### src/rtl/pwm_adc_decoder.sv
// pwm_adc_decoder: recovers a WIDTH-bit code from the duty cycle of a
// single-bit PWM stream. Each frame is 2^WIDTH clocks long. The line is high
// for (code+1) clocks starting at frame position 0 and low for the rest.
//
// Ports:
//   clk     system clock, rising edge
//   rst     asynchronous, active-low reset
//   pwm_in  PWM line from the DAC (asynchronous to nothing, but synchronized)
//   data    last decoded code, held between updates
//   valid   one-cycle pulse when data updates
//   locked  high while frame-aligned
//   err     one-cycle pulse on a framing violation
module pwm_adc_decoder #(
  parameter int unsigned WIDTH       = 8,
  parameter int unsigned SYNC_STAGES = 2
) (
  input  logic             clk,
  input  logic             rst,
  input  logic             pwm_in,
  output logic [WIDTH-1:0] data,
  output logic             valid,
  output logic             locked,
  output logic             err
);

  localparam int unsigned HiW = WIDTH + 1;
  localparam logic [WIDTH-1:0] PosLast = '1;

  typedef enum logic {
    HUNT,
    MEASURE
  } stateE;

  stateE              state, stateNext;
  logic [SYNC_STAGES-1:0] syncReg;
  logic               sPrev;
  logic               s;
  logic               riseEdge;
  logic [WIDTH-1:0]   pos, posNext;
  logic [HiW-1:0]     hi, hiNext;
  logic [HiW-1:0]     total;
  logic [WIDTH-1:0]   dataNext;
  logic               validNext;
  logic               errNext;

  // Synchronized line sample and its rising edge.
  assign s        = syncReg[SYNC_STAGES-1];
  assign riseEdge = s & ~sPrev;

  // State, counters, synchronizer and registered outputs.
  always_ff @(posedge clk or negedge rst) begin
    if (!rst) begin
      syncReg <= '0;
      sPrev   <= 1'b0;
      state   <= HUNT;
      pos     <= '0;
      hi      <= '0;
      data    <= '0;
      valid   <= 1'b0;
      locked  <= 1'b0;
      err     <= 1'b0;
    end else begin
      syncReg <= {syncReg[SYNC_STAGES-2:0], pwm_in};
      sPrev   <= s;
      state   <= stateNext;
      pos     <= posNext;
      hi      <= hiNext;
      data    <= dataNext;
      valid   <= validNext;
      locked  <= (stateNext == MEASURE);
      err     <= errNext;
    end
  end

  // Next-state, window accounting and framing checks.
  always_comb begin
    stateNext = state;
    posNext   = pos;
    hiNext    = hi;
    dataNext  = data;
    validNext = 1'b0;
    errNext   = 1'b0;
    // Count including the final sample of the window; needs WIDTH+1 bits.
    total     = hi + HiW'(s);

    case (state)
      HUNT: begin
        // The edge cycle itself is frame position 0.
        if (riseEdge) begin
          stateNext = MEASURE;
          posNext   = WIDTH'(1);
          hiNext    = HiW'(1);
        end
      end

      MEASURE: begin
        posNext = pos + WIDTH'(1);
        hiNext  = total;
        if (riseEdge && (pos != '0)) begin
          // Edge away from position 0: realign to it and drop the partial window.
          errNext = 1'b1;
          posNext = WIDTH'(1);
          hiNext  = HiW'(1);
        end else if ((pos == '0) && !s) begin
          // A frame must start high; a full-scale code stays high with no edge.
          errNext   = 1'b1;
          stateNext = HUNT;
          posNext   = '0;
          hiNext    = '0;
        end else if (pos == PosLast) begin
          hiNext = '0;
          if (total == '0) begin
            errNext   = 1'b1;
            stateNext = HUNT;
            posNext   = '0;
          end else begin
            validNext = 1'b1;
            dataNext  = WIDTH'(total - HiW'(1));
          end
        end
      end

      default: begin
        stateNext = HUNT;
        posNext   = '0;
        hiNext    = '0;
      end
    endcase
  end

endmodule

### config.mk
export PLATFORM = ihp-sg13g2
export DESIGN_NAME = pwm_adc_decoder
export DESIGN_NICKNAME = d
export VERILOG_FILES = /design/src/rtl/pwm_adc_decoder.sv
export SDC_FILE = /design/constraint.sdc
export NUM_CORES = 1
export LEC_CHECK = 0
export ABC_AREA = 1
export ABC_CLOCK_PERIOD_IN_PS = 1700
export CORE_ASPECT_RATIO = 0.6
export CORE_MARGIN = 35
export CORE_UTILIZATION = 35
export CTS_BUF_LIST = sg13g2_buf_4
export DETAILED_ROUTE_END_ITERATION = 7
export DONT_BUFFER_PORTS = 1
export PLACE_DENSITY = 0.62
export RECOVER_POWER = 25
export SKIP_LAST_GASP = 1
export SLEW_MARGIN = 40
export SYNTH_ARGS = -nofsm -noshare
export SYNTH_HDL_FRONTEND = slang
export SYNTH_SLANG_ARGS = --single-unit
export TNS_END_PERCENT = 1
### constraint.sdc
create_clock -name clk -period 1.7 [get_ports clk]
set_clock_uncertainty 0.15 [all_clocks]
set_input_delay 0.34 -clock clk [delete_from_list [all_inputs] [get_ports clk]]
set_output_delay 0.34 -clock clk [all_outputs]
set_load 0.05 [all_outputs]
==> impl_metrics.py, run 1 <==
metrics = {
    "status": {
        "status": "finished clean",
    },
    "cells_and_area": {
        "utilization": 0.404,
        "diodes": 0,
        "drive_above_1_share": 0.131,
        "area_delta_synth_final_pct": 9.41,
        "num-nets-final": 240,
    },
    "synthesis": {
        "syn_area_per_cell_um2": 14.2,
        "synthSimpleGateAreaFrac": 0.356,
        "netlist_instances": 210,
        "muxShareOfSynthArea": 0,
        "synth_comb_area_leader": "simple AND/OR/NAND/NOR gates",
        "synth-seq-cells": 31,
        "synth_ff_type": "dfrbpq_1",
        "syn_area_um2": 2990,
        "synthDistinctLibCells": 26,
        "syn-num-nets": 213,
        "yosysWarningCount": 1,
        "synth-xor-area-share": 0.0291,
        "synth_compound_area_frac": 0.0479,
        "ys_seq_area_frac": 0.508,
    },
    "routing": {
        "drtPass1Iterations": 4,
        "wl_metal4_um": 13,
        "dr_total_vias": 1349,
        "ant_nets": 0,
        "wl_mm": 5.31,
        "wl_metal2_mm": 2.42,
        "avgRoutedWirePerCell_um": 22.5,
        "metal3WireLength_mm": 2.88,
        "via_per_inst": 5.72,
        "drc": 0,
        "drt_iter0_markers": 26,
    },
    "cts": {
        "cts_root_buf": "buf_4",
        "cts_tree": "built",
        "clk_path_buf_depth": 2,
        "cts-buffers-inserted": 9,
        "clock-sinks": 31,
        "clock_latency_ns": 0.23,
        "h-tree-depth": 3,
        "clkSlewWorstSetupHoldPaths_ns": 0.04,
    },
    "timing": {
        "hold_slack_ns": 0.0439,
        "tightest_slew_ns": 0.258,
        "rsz0062_at_grt": "true",
        "max_clock_freq_mhz": 616,
        "fin_crit_sh": 0.955,
        "setup-violations-final": 0,
        "drv_fanout": 0,
        "drv_slew": 0,
        "fin_crit_ns": 1.62,
        "maxSlewHeadroom": 0.897,
        "hold_viol": 0,
    },
    "critical_path": {
        "end_kind": "register",
        "cp.required_ns": 1.65,
        "crit_fanout": 7,
        "path_class": "register to register",
        "worst_setup_path_start_kind": "register",
        "arrival_ns": 1.57,
    },
    "worst_hold_path": {
        "hp-class": "register to register",
    },
    "placement": {
        "routabilityCongestion": 0.470,
        "dp_hpwl_mm": 3.89,
        "io_buffers": 0,
    },
    "power_and_ir_drop": {
        "p_leak_nw": 310,
        "peakVddDrop_uv": 4890,
        "powerDensity_nw_per_um2": 668,
    },
    "global_route": {
        "grt_use_total": 0.0275,
        "antenna_found_initial": 0,
        "grt_pass1_wl_mm": 8.16,
        "overflow": 0,
        "grt_pass1_vias": 1408,
        "grt_max_degree": 32,
    },
    "floorplanning": {
        "dieWidth_um": 189,
        "die-height_um": 142,
        "core_um2": 8100,
        "num_io_pins": 14,
        "rows": 18,
        "die_area_um2": 26800,
        "initial_utilization": 0.369,
        "nWellTaps": 0,
    },
    "flow_run": {
        "drv_cap": 0,
    },
}
## critical path, stage by stage, from the launching register on
cell,delay (ns)
dfrbpq_2,0.21
nand2_2,0.10
nor2_2,0.08
nand3_1,0.14
xnor2_1,0.20
nor2_2,0.09
nand2_2,0.08
nor2_2,0.07
nand3_1,0.12
buf_2,0.14
nand3_1,0.06
nand2_1,0.06
## metrics by stage
stage	setup WS [ns]	cells	instance area [µm²]	setup TNS [ns]	total power [W]
2_1_floorplan	0.212	210	2990	0	0.00164
3_3_place_gp	0.0584	218	3040	0	0.00178
3_5_place_dp	0.0514	218	3040	0	0.00178
4_1_cts	0.0223	229	3200	0	0.00216
5_1_grt	-0.0393	236	3270	-0.150	0.00231
6_report	0.0773	236	3270	0	0.00219
## cell usage in the layout, fill, tap and decap left out, types with 4 or more instances in the layout
cell and n:
buf_1 14, buf_4 9, dfrbpq_1 29, inv_1 28, nand2_1 55, nand2_2 7, nand3_1 16, nand4_1 4
nor2_1 22, nor2_2 7, nor3_1 7, o21ai_1 10, xnor2_1 5
## state kept, by name (all words and copies together), names as in the netlist
| register | count |
|---|---|
| syncReg | 2 |
| sPrev | 1 |
| data | 8 |
| valid | 1 |
| hi | 9 |
| err | 1 |
| pos | 8 |
| state | 1 |
## power breakdown
group | switching (W) | internal, W | total, W
Combinational | 0.000401 | 0.000196 | 0.000597
Clock | 0.000175 | 0.000195 | 0.000370
Sequential | 0.0000721 | 0.00115 | 0.00122
Total | 0.000649 | 0.00154 | 0.00219
## metal layers
metal | part of all wire | global-route usage
Metal2 | 0.46 | 0.0522
Metal3 | 0.54 | 0.0569
Metal4 | 0.0024 | 0
Metal5 | 0 | 0
## area by class of cell
class / instances / area [µm²]
multi-input cells: 149 / 1310
repair buffers: 18 / 145
flip-flops and latches: 31 / 1520
inverters: 28 / 154
clock inverters: 1 / 5.44
fillers: 525 / 4830
clock buffers: 9 / 131
## cells in the mapped netlist (3+ instances only)
master | count | share of area
nand2_1 | 58 | 0.14
dfrbpq_1 | 31 | 0.51
inv_1 | 27 | 0.049
nor2_1 | 24 | 0.058
nand3_1 | 16 | 0.049
o21ai_1 | 10 | 0.030
nor3_1 | 7 | 0.021
nor2_2 | 5 | 0.018
xnor2_1 | 5 | 0.024
nand2_2 | 4 | 0.015
nand4_1 | 4 | 0.015
a21oi_1 | 3 | 0.0091
nand2b_1 | 3 | 0.0091
## final timing paths
kind,slack (ns),cells past startpoint,end,start
hold reg to reg,0.04,0,syncReg[1],syncReg[0]
min in group asynchronous,0.06,0,hi[4],rst
setup reg to reg,0.08,11,data[0],hi[0]
setup / recovery,0.08,11,data[0],hi[0]
max in group asynchronous,1.30,0,err,rst
hold / removal,0.04,0,syncReg[1],syncReg[0]
## logic make-up (layout without fill, tap and decap cells)
logic type,after synthesis,count (layout)
simple gates,128,128
flops,31,31
buf+inv,30,56
compound gates,15,15
xor+xnor,6,6
## repair_timing
| action | 4_1_cts | 5_1_grt |
|---|---|---|
| hold buffers | 1 | 0 |
| endpoints found under the hold margin | 1 | 0 |
| setup buffers | 0 | 7 |
| resized for setup | 0 | 9 |
| endpoints found under the setup margin | 0 | 11 |
Note: power is estimated with default switching activity, not from simulation.
==> run 2: changes to the inputs <==
--- a/config.mk
+++ b/config.mk
@@ -9,11 +9,11 @@
 export ABC_CLOCK_PERIOD_IN_PS = 1700
 export CORE_ASPECT_RATIO = 0.6
 export CORE_MARGIN = 35
-export CORE_UTILIZATION = 35
+export CORE_UTILIZATION = 33
 export CTS_BUF_LIST = sg13g2_buf_4
 export DETAILED_ROUTE_END_ITERATION = 7
 export DONT_BUFFER_PORTS = 1
-export PLACE_DENSITY = 0.62
+export PLACE_DENSITY = 0.6
 export RECOVER_POWER = 25
 export SKIP_LAST_GASP = 1
 export SLEW_MARGIN = 40
==> constraint.sdc (replaced) <==
create_clock -name clk -period 1.7 [get_ports clk]
set_clock_uncertainty 0.15 [all_clocks]
set_input_delay 0.085 -clock clk [delete_from_list [all_inputs] [get_ports clk]]
set_output_delay 0.085 -clock clk [all_outputs]
set_load 0.05 [all_outputs]
==> run 2 against run 1 <==
Against the previous run:
- power grew 0.56%
- first-iteration DRC count grew 92%
- design area grew 1.9%
- sequential cell count is the same
- highest routed layer unchanged
- worst setup slack gained 0.026 ns
- die area grew 3.4%
- final cell count grew 2.5%
- combinational power grew 3%
- sequential share of layout area shrank 0.89 points
- wire length grew 0.58%
- fmax grew 1.6%
- global-route usage is essentially flat
==> impl_metrics.py, run 2 (synthesized netlist as in run 1, its figures left out) <==
metrics = {
    "cts": {
        "clock-sinks": 31,
        "clkSlewWorstSetupHoldPaths_ns": 0.04,
        "clk_path_buf_depth": 2,
        "clock_latency_ns": 0.22,
        "cts-buffers-inserted": 9,
        "cts_root_buf": "buf_4",
        "cts_tree": "built",
        "h-tree-depth": 3,
    },
    "timing": {
        "drv_slew": 0,
        "layout_setup_ws_ns": 0.103,
        "tightest_slew_ns": 0.255,
        "fin_crit_sh": 0.939,
        "hold_slack_ns": 0.0440,
        "max_clock_freq_mhz": 626,
        "fin_crit_ns": 1.60,
        "maxSlewHeadroom": 0.898,
        "setup-violations-final": 0,
        "drv_fanout": 0,
        "hold_viol": 0,
        "rsz0062_at_grt": "true",
    },
    "placement": {
        "dp_slack_ns": 0.0122,
        "place_area_um2": 3060,
        "routabilityCongestion": 0.483,
        "dp_hpwl_mm": 3.97,
        "io_buffers": 0,
    },
    "cells_and_area": {
        "registers.top_by_ff_count": "hi",
        "fin_area_um2": 3330,
        "ff_latch_area_um2": 1520,
        "drive_above_1_share": 0.136,
        "multi_input_area_um2": 1320,
        "layout_common_cells": "nand2_1, dfrbpq_1, inv_1",
        "final_common_cell": "nand2_1",
        "largest_reg_flops": 9,
        "area_delta_synth_final_pct": 11.5,
        "num-nets-final": 246,
        "fillerInstances": 533,
        "diodes": 0,
        "utilization": 0.400,
        "largestRegisters": "hi (9), data (8), pos (8)",
    },
    "global_route": {
        "grt_pass1_vias": 1496,
        "grt_pass1_wl_mm": 8.46,
        "antenna_found_initial": 0,
        "overflow": 0,
        "grt_use_total": 0.0276,
        "grt_max_degree": 32,
    },
    "floorplanning": {
        "nWellTaps": 0,
        "die_area_um2": 27700,
        "die-height_um": 144,
        "rows": 18,
        "initial_utilization": 0.359,
        "core_um2": 8330,
        "dieWidth_um": 193,
        "num_io_pins": 14,
    },
    "status": {
        "status": "finished clean",
    },
    "critical_path": {
        "cp.required_ns": 1.64,
        "crit_fanout": 4,
        "worst_setup_path_start_kind": "register",
        "r2r_cells": 11,
        "rr_endpoint": "err",
        "endpoint": "err",
        "r2r-start": "hi[0]",
        "crit_start": "hi[0]",
        "end_kind": "register",
        "path_class": "register to register",
        "reg2reg_slack_ns": 0.10,
        "arrival_ns": 1.54,
    },
    "routing": {
        "ant_nets": 0,
        "drc": 0,
        "wl_mm": 5.34,
        "dr_total_vias": 1411,
        "drt_iter0_markers": 50,
        "drtPass1Iterations": 4,
        "avgRoutedWirePerCell_um": 22.1,
        "via_per_inst": 5.83,
    },
    "flow_run": {
        "drv_cap": 0,
    },
    "power_and_ir_drop": {
        "p_leak_nw": 323,
        "power_w": 0.00220,
        "powerDensity_nw_per_um2": 659,
        "peakVddDrop_uv": 6750,
    },
    "worst_hold_path": {
        "hp-class": "register to register",
    },
}
-- run 2: worst max-delay path, cell delays in order, from the launching register on --
cell	delay, ns
dfrbpq_2	0.21
nand2_2	0.07
nor3_2	0.17
nand4_1	0.12
buf_2	0.12
xnor2_1	0.12
buf_2	0.10
inv_1	0.04
nand2_2	0.06
nor2_2	0.09
nand3_1	0.10
a21oi_1	0.10
-- run 2: layout make-up --
cell class	count	area share
Sequential cell	31	0.456
Multi-Input combinational cell	149	0.396
Clock inverter	1	0.00163
Timing Repair Buffer	24	0.0598
Inverter	28	0.0468
Clock buffer	9	0.0392
-- run 2: timing repair --
item | in CTS | in global routing
pin swaps | 1 | 6
setup buffers | 1 | 4
hold endpoints to repair | 32 | 0
setup endpoints to repair | 3 | 10
gates resized for setup | 0 | 10
hold buffers | 2 | 0
-- run 2: power breakdown --
| part | internal (W) | switching [W] | total (W) |
|---|---|---|---|
| Combinational | 0.000206 | 0.000408 | 0.000614 |
| Sequential | 0.00114 | 0.0000764 | 0.00122 |
| Clock | 0.000195 | 0.000167 | 0.000362 |
-- run 2: stage by stage --
step,cells,setup TNS (ns)
floorplan,210,0
global placement,220,0
detailed placement,220,0
CTS,233,0
global route,242,-0.0520
finish,242,0
-- run 2: routing by layer --
metal   track usage  routed length, µm
Metal4            0                 29
Metal3       0.0558               2970
Metal5            0                  0
Metal2       0.0540               2340
-- run 2: worst min path at each step --
stage	depth (start not counted)	from	end	slack, ns
5_1_grt	0	syncReg[0]	syncReg[1]	0.05
2_1_floorplan	0	pwm_in	syncReg[0]	-0.03
3_3_place_gp	0	pwm_in	syncReg[0]	-0.03
6_report	0	syncReg[0]	syncReg[1]	0.04
3_5_place_dp	0	pwm_in	syncReg[0]	-0.03
4_1_cts	0	syncReg[0]	syncReg[1]	0.04
==> run 3: changes to the inputs <==
--- a/config.mk
+++ b/config.mk
@@ -13,7 +13,6 @@
 export CTS_BUF_LIST = sg13g2_buf_4
 export DETAILED_ROUTE_END_ITERATION = 7
 export DONT_BUFFER_PORTS = 1
-export PLACE_DENSITY = 0.6
 export RECOVER_POWER = 25
 export SKIP_LAST_GASP = 1
 export SLEW_MARGIN = 40
==> run 3 against run 2 <==
Against the previous run:
- combinational power fell by 0.7%
- sequential cell count did not move
- critical path depth did not move
- critical path type unchanged
- critical endpoint is now data[0]
- largest cell class unchanged
==> impl_metrics.py, run 3 (synthesized netlist as in run 1, its figures left out) <==
metrics = {
    "cts": {
        "cts_root_buf": "buf_4",
        "clkSlewWorstSetupHoldPaths_ns": 0.04,
        "cts_tree": "built",
        "h-tree-depth": 3,
        "clk_path_buf_depth": 2,
        "cts-buffers-inserted": 9,
        "clock-sinks": 31,
        "clock_latency_ns": 0.22,
    },
    "floorplanning": {
        "nWellTaps": 0,
        "num_io_pins": 14,
        "core_um2": 8330,
        "dieWidth_um": 193,
        "die_area_um2": 27700,
        "rows": 18,
        "initial_utilization": 0.359,
        "die-height_um": 144,
    },
    "cells_and_area": {
        "final_cells": 242,
        "multi_input_area_um2": 1330,
        "fillerInstances": 538,
        "utilization": 0.403,
        "diodes": 0,
        "registers.top_by_ff_count": "hi",
        "drive_above_1_share": 0.145,
        "largestRegisters": "hi (9), data (8), pos (8)",
        "layout_common_cells": "nand2_1, dfrbpq_1, inv_1",
        "ff_latch_area_um2": 1520,
        "area_delta_synth_final_pct": 12.3,
        "final_common_cell": "nand2_1",
        "largest_reg_flops": 9,
        "num-nets-final": 246,
    },
    "global_route": {
        "grt_max_degree": 32,
        "grt_pass1_wl_mm": 8.23,
        "grt_pass1_vias": 1501,
        "antenna_found_initial": 0,
        "overflow": 0,
        "grt_use_total": 0.0273,
    },
    "routing": {
        "drc": 0,
        "ant_nets": 0,
        "drt_iter0_markers": 44,
        "wl_mm": 5.52,
        "via_per_inst": 5.71,
        "avgRoutedWirePerCell_um": 22.8,
        "dr_total_vias": 1382,
        "drtPass1Iterations": 7,
    },
    "timing": {
        "fin_crit_sh": 0.985,
        "max_clock_freq_mhz": 597,
        "tightest_slew_ns": 0.265,
        "fin_crit_ns": 1.68,
        "rsz0062_at_grt": "true",
        "hold_slack_ns": 0.0440,
        "drv_slew": 0,
        "setup-violations-final": 0,
        "hold_viol": 0,
        "maxSlewHeadroom": 0.894,
        "drv_fanout": 0,
    },
    "critical_path": {
        "path_delay_family": "simple AND/OR/NAND/NOR gates",
        "r2r-start": "syncReg[1]",
        "cp.required_ns": 1.65,
        "crit_start": "syncReg[1]",
        "cpPeakStageDelay_ns": 0.21,
        "path_class": "register to register",
        "worst_setup_path_start_kind": "register",
        "crit_fanout": 6,
        "cp_cell_sequence": "nand2_2 -> nor3_2 -> buf_1 -> nand4_1 -> buf_2 -> nor2_2 -> xnor2_1 -> nand3_1 -> buf_2 -> nand3_1 -> nand2_1",
        "reg2reg_slack_ns": 0.02,
        "cpMaxStageDelayCell": "dfrbpq_2",
        "crit_buf_inv": 3,
        "arrival_ns": 1.63,
        "end_kind": "register",
        "rr_endpoint": "data[0]",
        "r2r_cells": 11,
    },
    "power_and_ir_drop": {
        "p_clk_frac": 0.168,
        "switchingPower_w": 0.000653,
        "powerDensity_nw_per_um2": 653,
        "p_leak_nw": 321,
        "power_w": 0.00219,
        "power_frac_seq": 0.554,
        "peakVddDrop_uv": 5270,
        "swShare": 0.298,
        "intPower_w": 0.00154,
        "p_comb_frac": 0.278,
    },
    "placement": {
        "dp_cells": 219,
        "routabilityCongestion": 0.485,
        "io_buffers": 0,
        "dp_hpwl_mm": 4.06,
    },
    "worst_hold_path": {
        "worstHoldStart": "syncReg[0]",
        "hold_depth": 0,
        "worstHoldEndpoint": "syncReg[1]",
        "hp-class": "register to register",
    },
    "status": {
        "status": "finished clean",
    },
    "flow_run": {
        "drv_cap": 0,
    },
}
run 3: how the worst max path moves through the flow:
stage / cells past startpoint / endpoint
2_1_floorplan: 10 / data[0]
3_3_place_gp: 11 / data[0]
3_5_place_dp: 11 / data[3]
4_1_cts: 11 / data[1]
5_1_grt: 11 / data[1]
6_report: 11 / data[0]
run 3: cell type report:
| type | count | area share |
|---|---|---|
| multi-input cells | 149 | 0.397 |
| flip-flops and latches | 31 | 0.453 |
| repair buffers | 24 | 0.0637 |
| clock buffers | 9 | 0.0389 |
| clock inverters | 1 | 0.00162 |
| inverters | 28 | 0.0459 |
run 3: metal layers:
layer | vias to the layer above | wire (µm) | global-route usage
Metal5 | - | 0 | 0
Metal2 | 607 | 2290 | 0.0484
Metal4 | 0 | 90 | 0
Metal1 | 758 | - | -
Metal3 | 17 | 3140 | 0.0593
run 3: worst register-to-register path, delay by kind of cell, from the launching register on:
kind / cells / stage delay (ns)
simple gates: 7 / 0.70
buf+inv: 3 / 0.38
flops: 1 / 0.21
xor+xnor: 1 / 0.14
run 3: power by group through the flow:
stage | logic, W | clock network [W] | registers (W)
after floorplan | 0.000414 | 0 | 0.00123
after global placement | 0.000566 | 0 | 0.00122
after detailed placement | 0.000568 | 0 | 0.00122
after CTS | 0.000587 | 0.000378 | 0.00121
after global routing | 0.000694 | 0.000411 | 0.00123
final | 0.000610 | 0.000368 | 0.00122
run 3: through the flow:
stage	TNS, ns	setup WS, ns	area (µm²)
floorplan	0	0.212	2990
CTS	0	0.0123	3220
global placement	0	0.0324	3050
global route	-0.931	-0.113	3360
detailed placement	0	0.00800	3050
finish	0	0.0247	3360
run 3: timing repair:
item | in CTS | in global routing
pin swaps | 0 | 5
endpoints found under the setup margin | 3 | 19
hold buffers | 2 | 0
hold endpoints to repair | 32 | 0
resized for setup | 1 | 11
setup buffers | 0 | 6
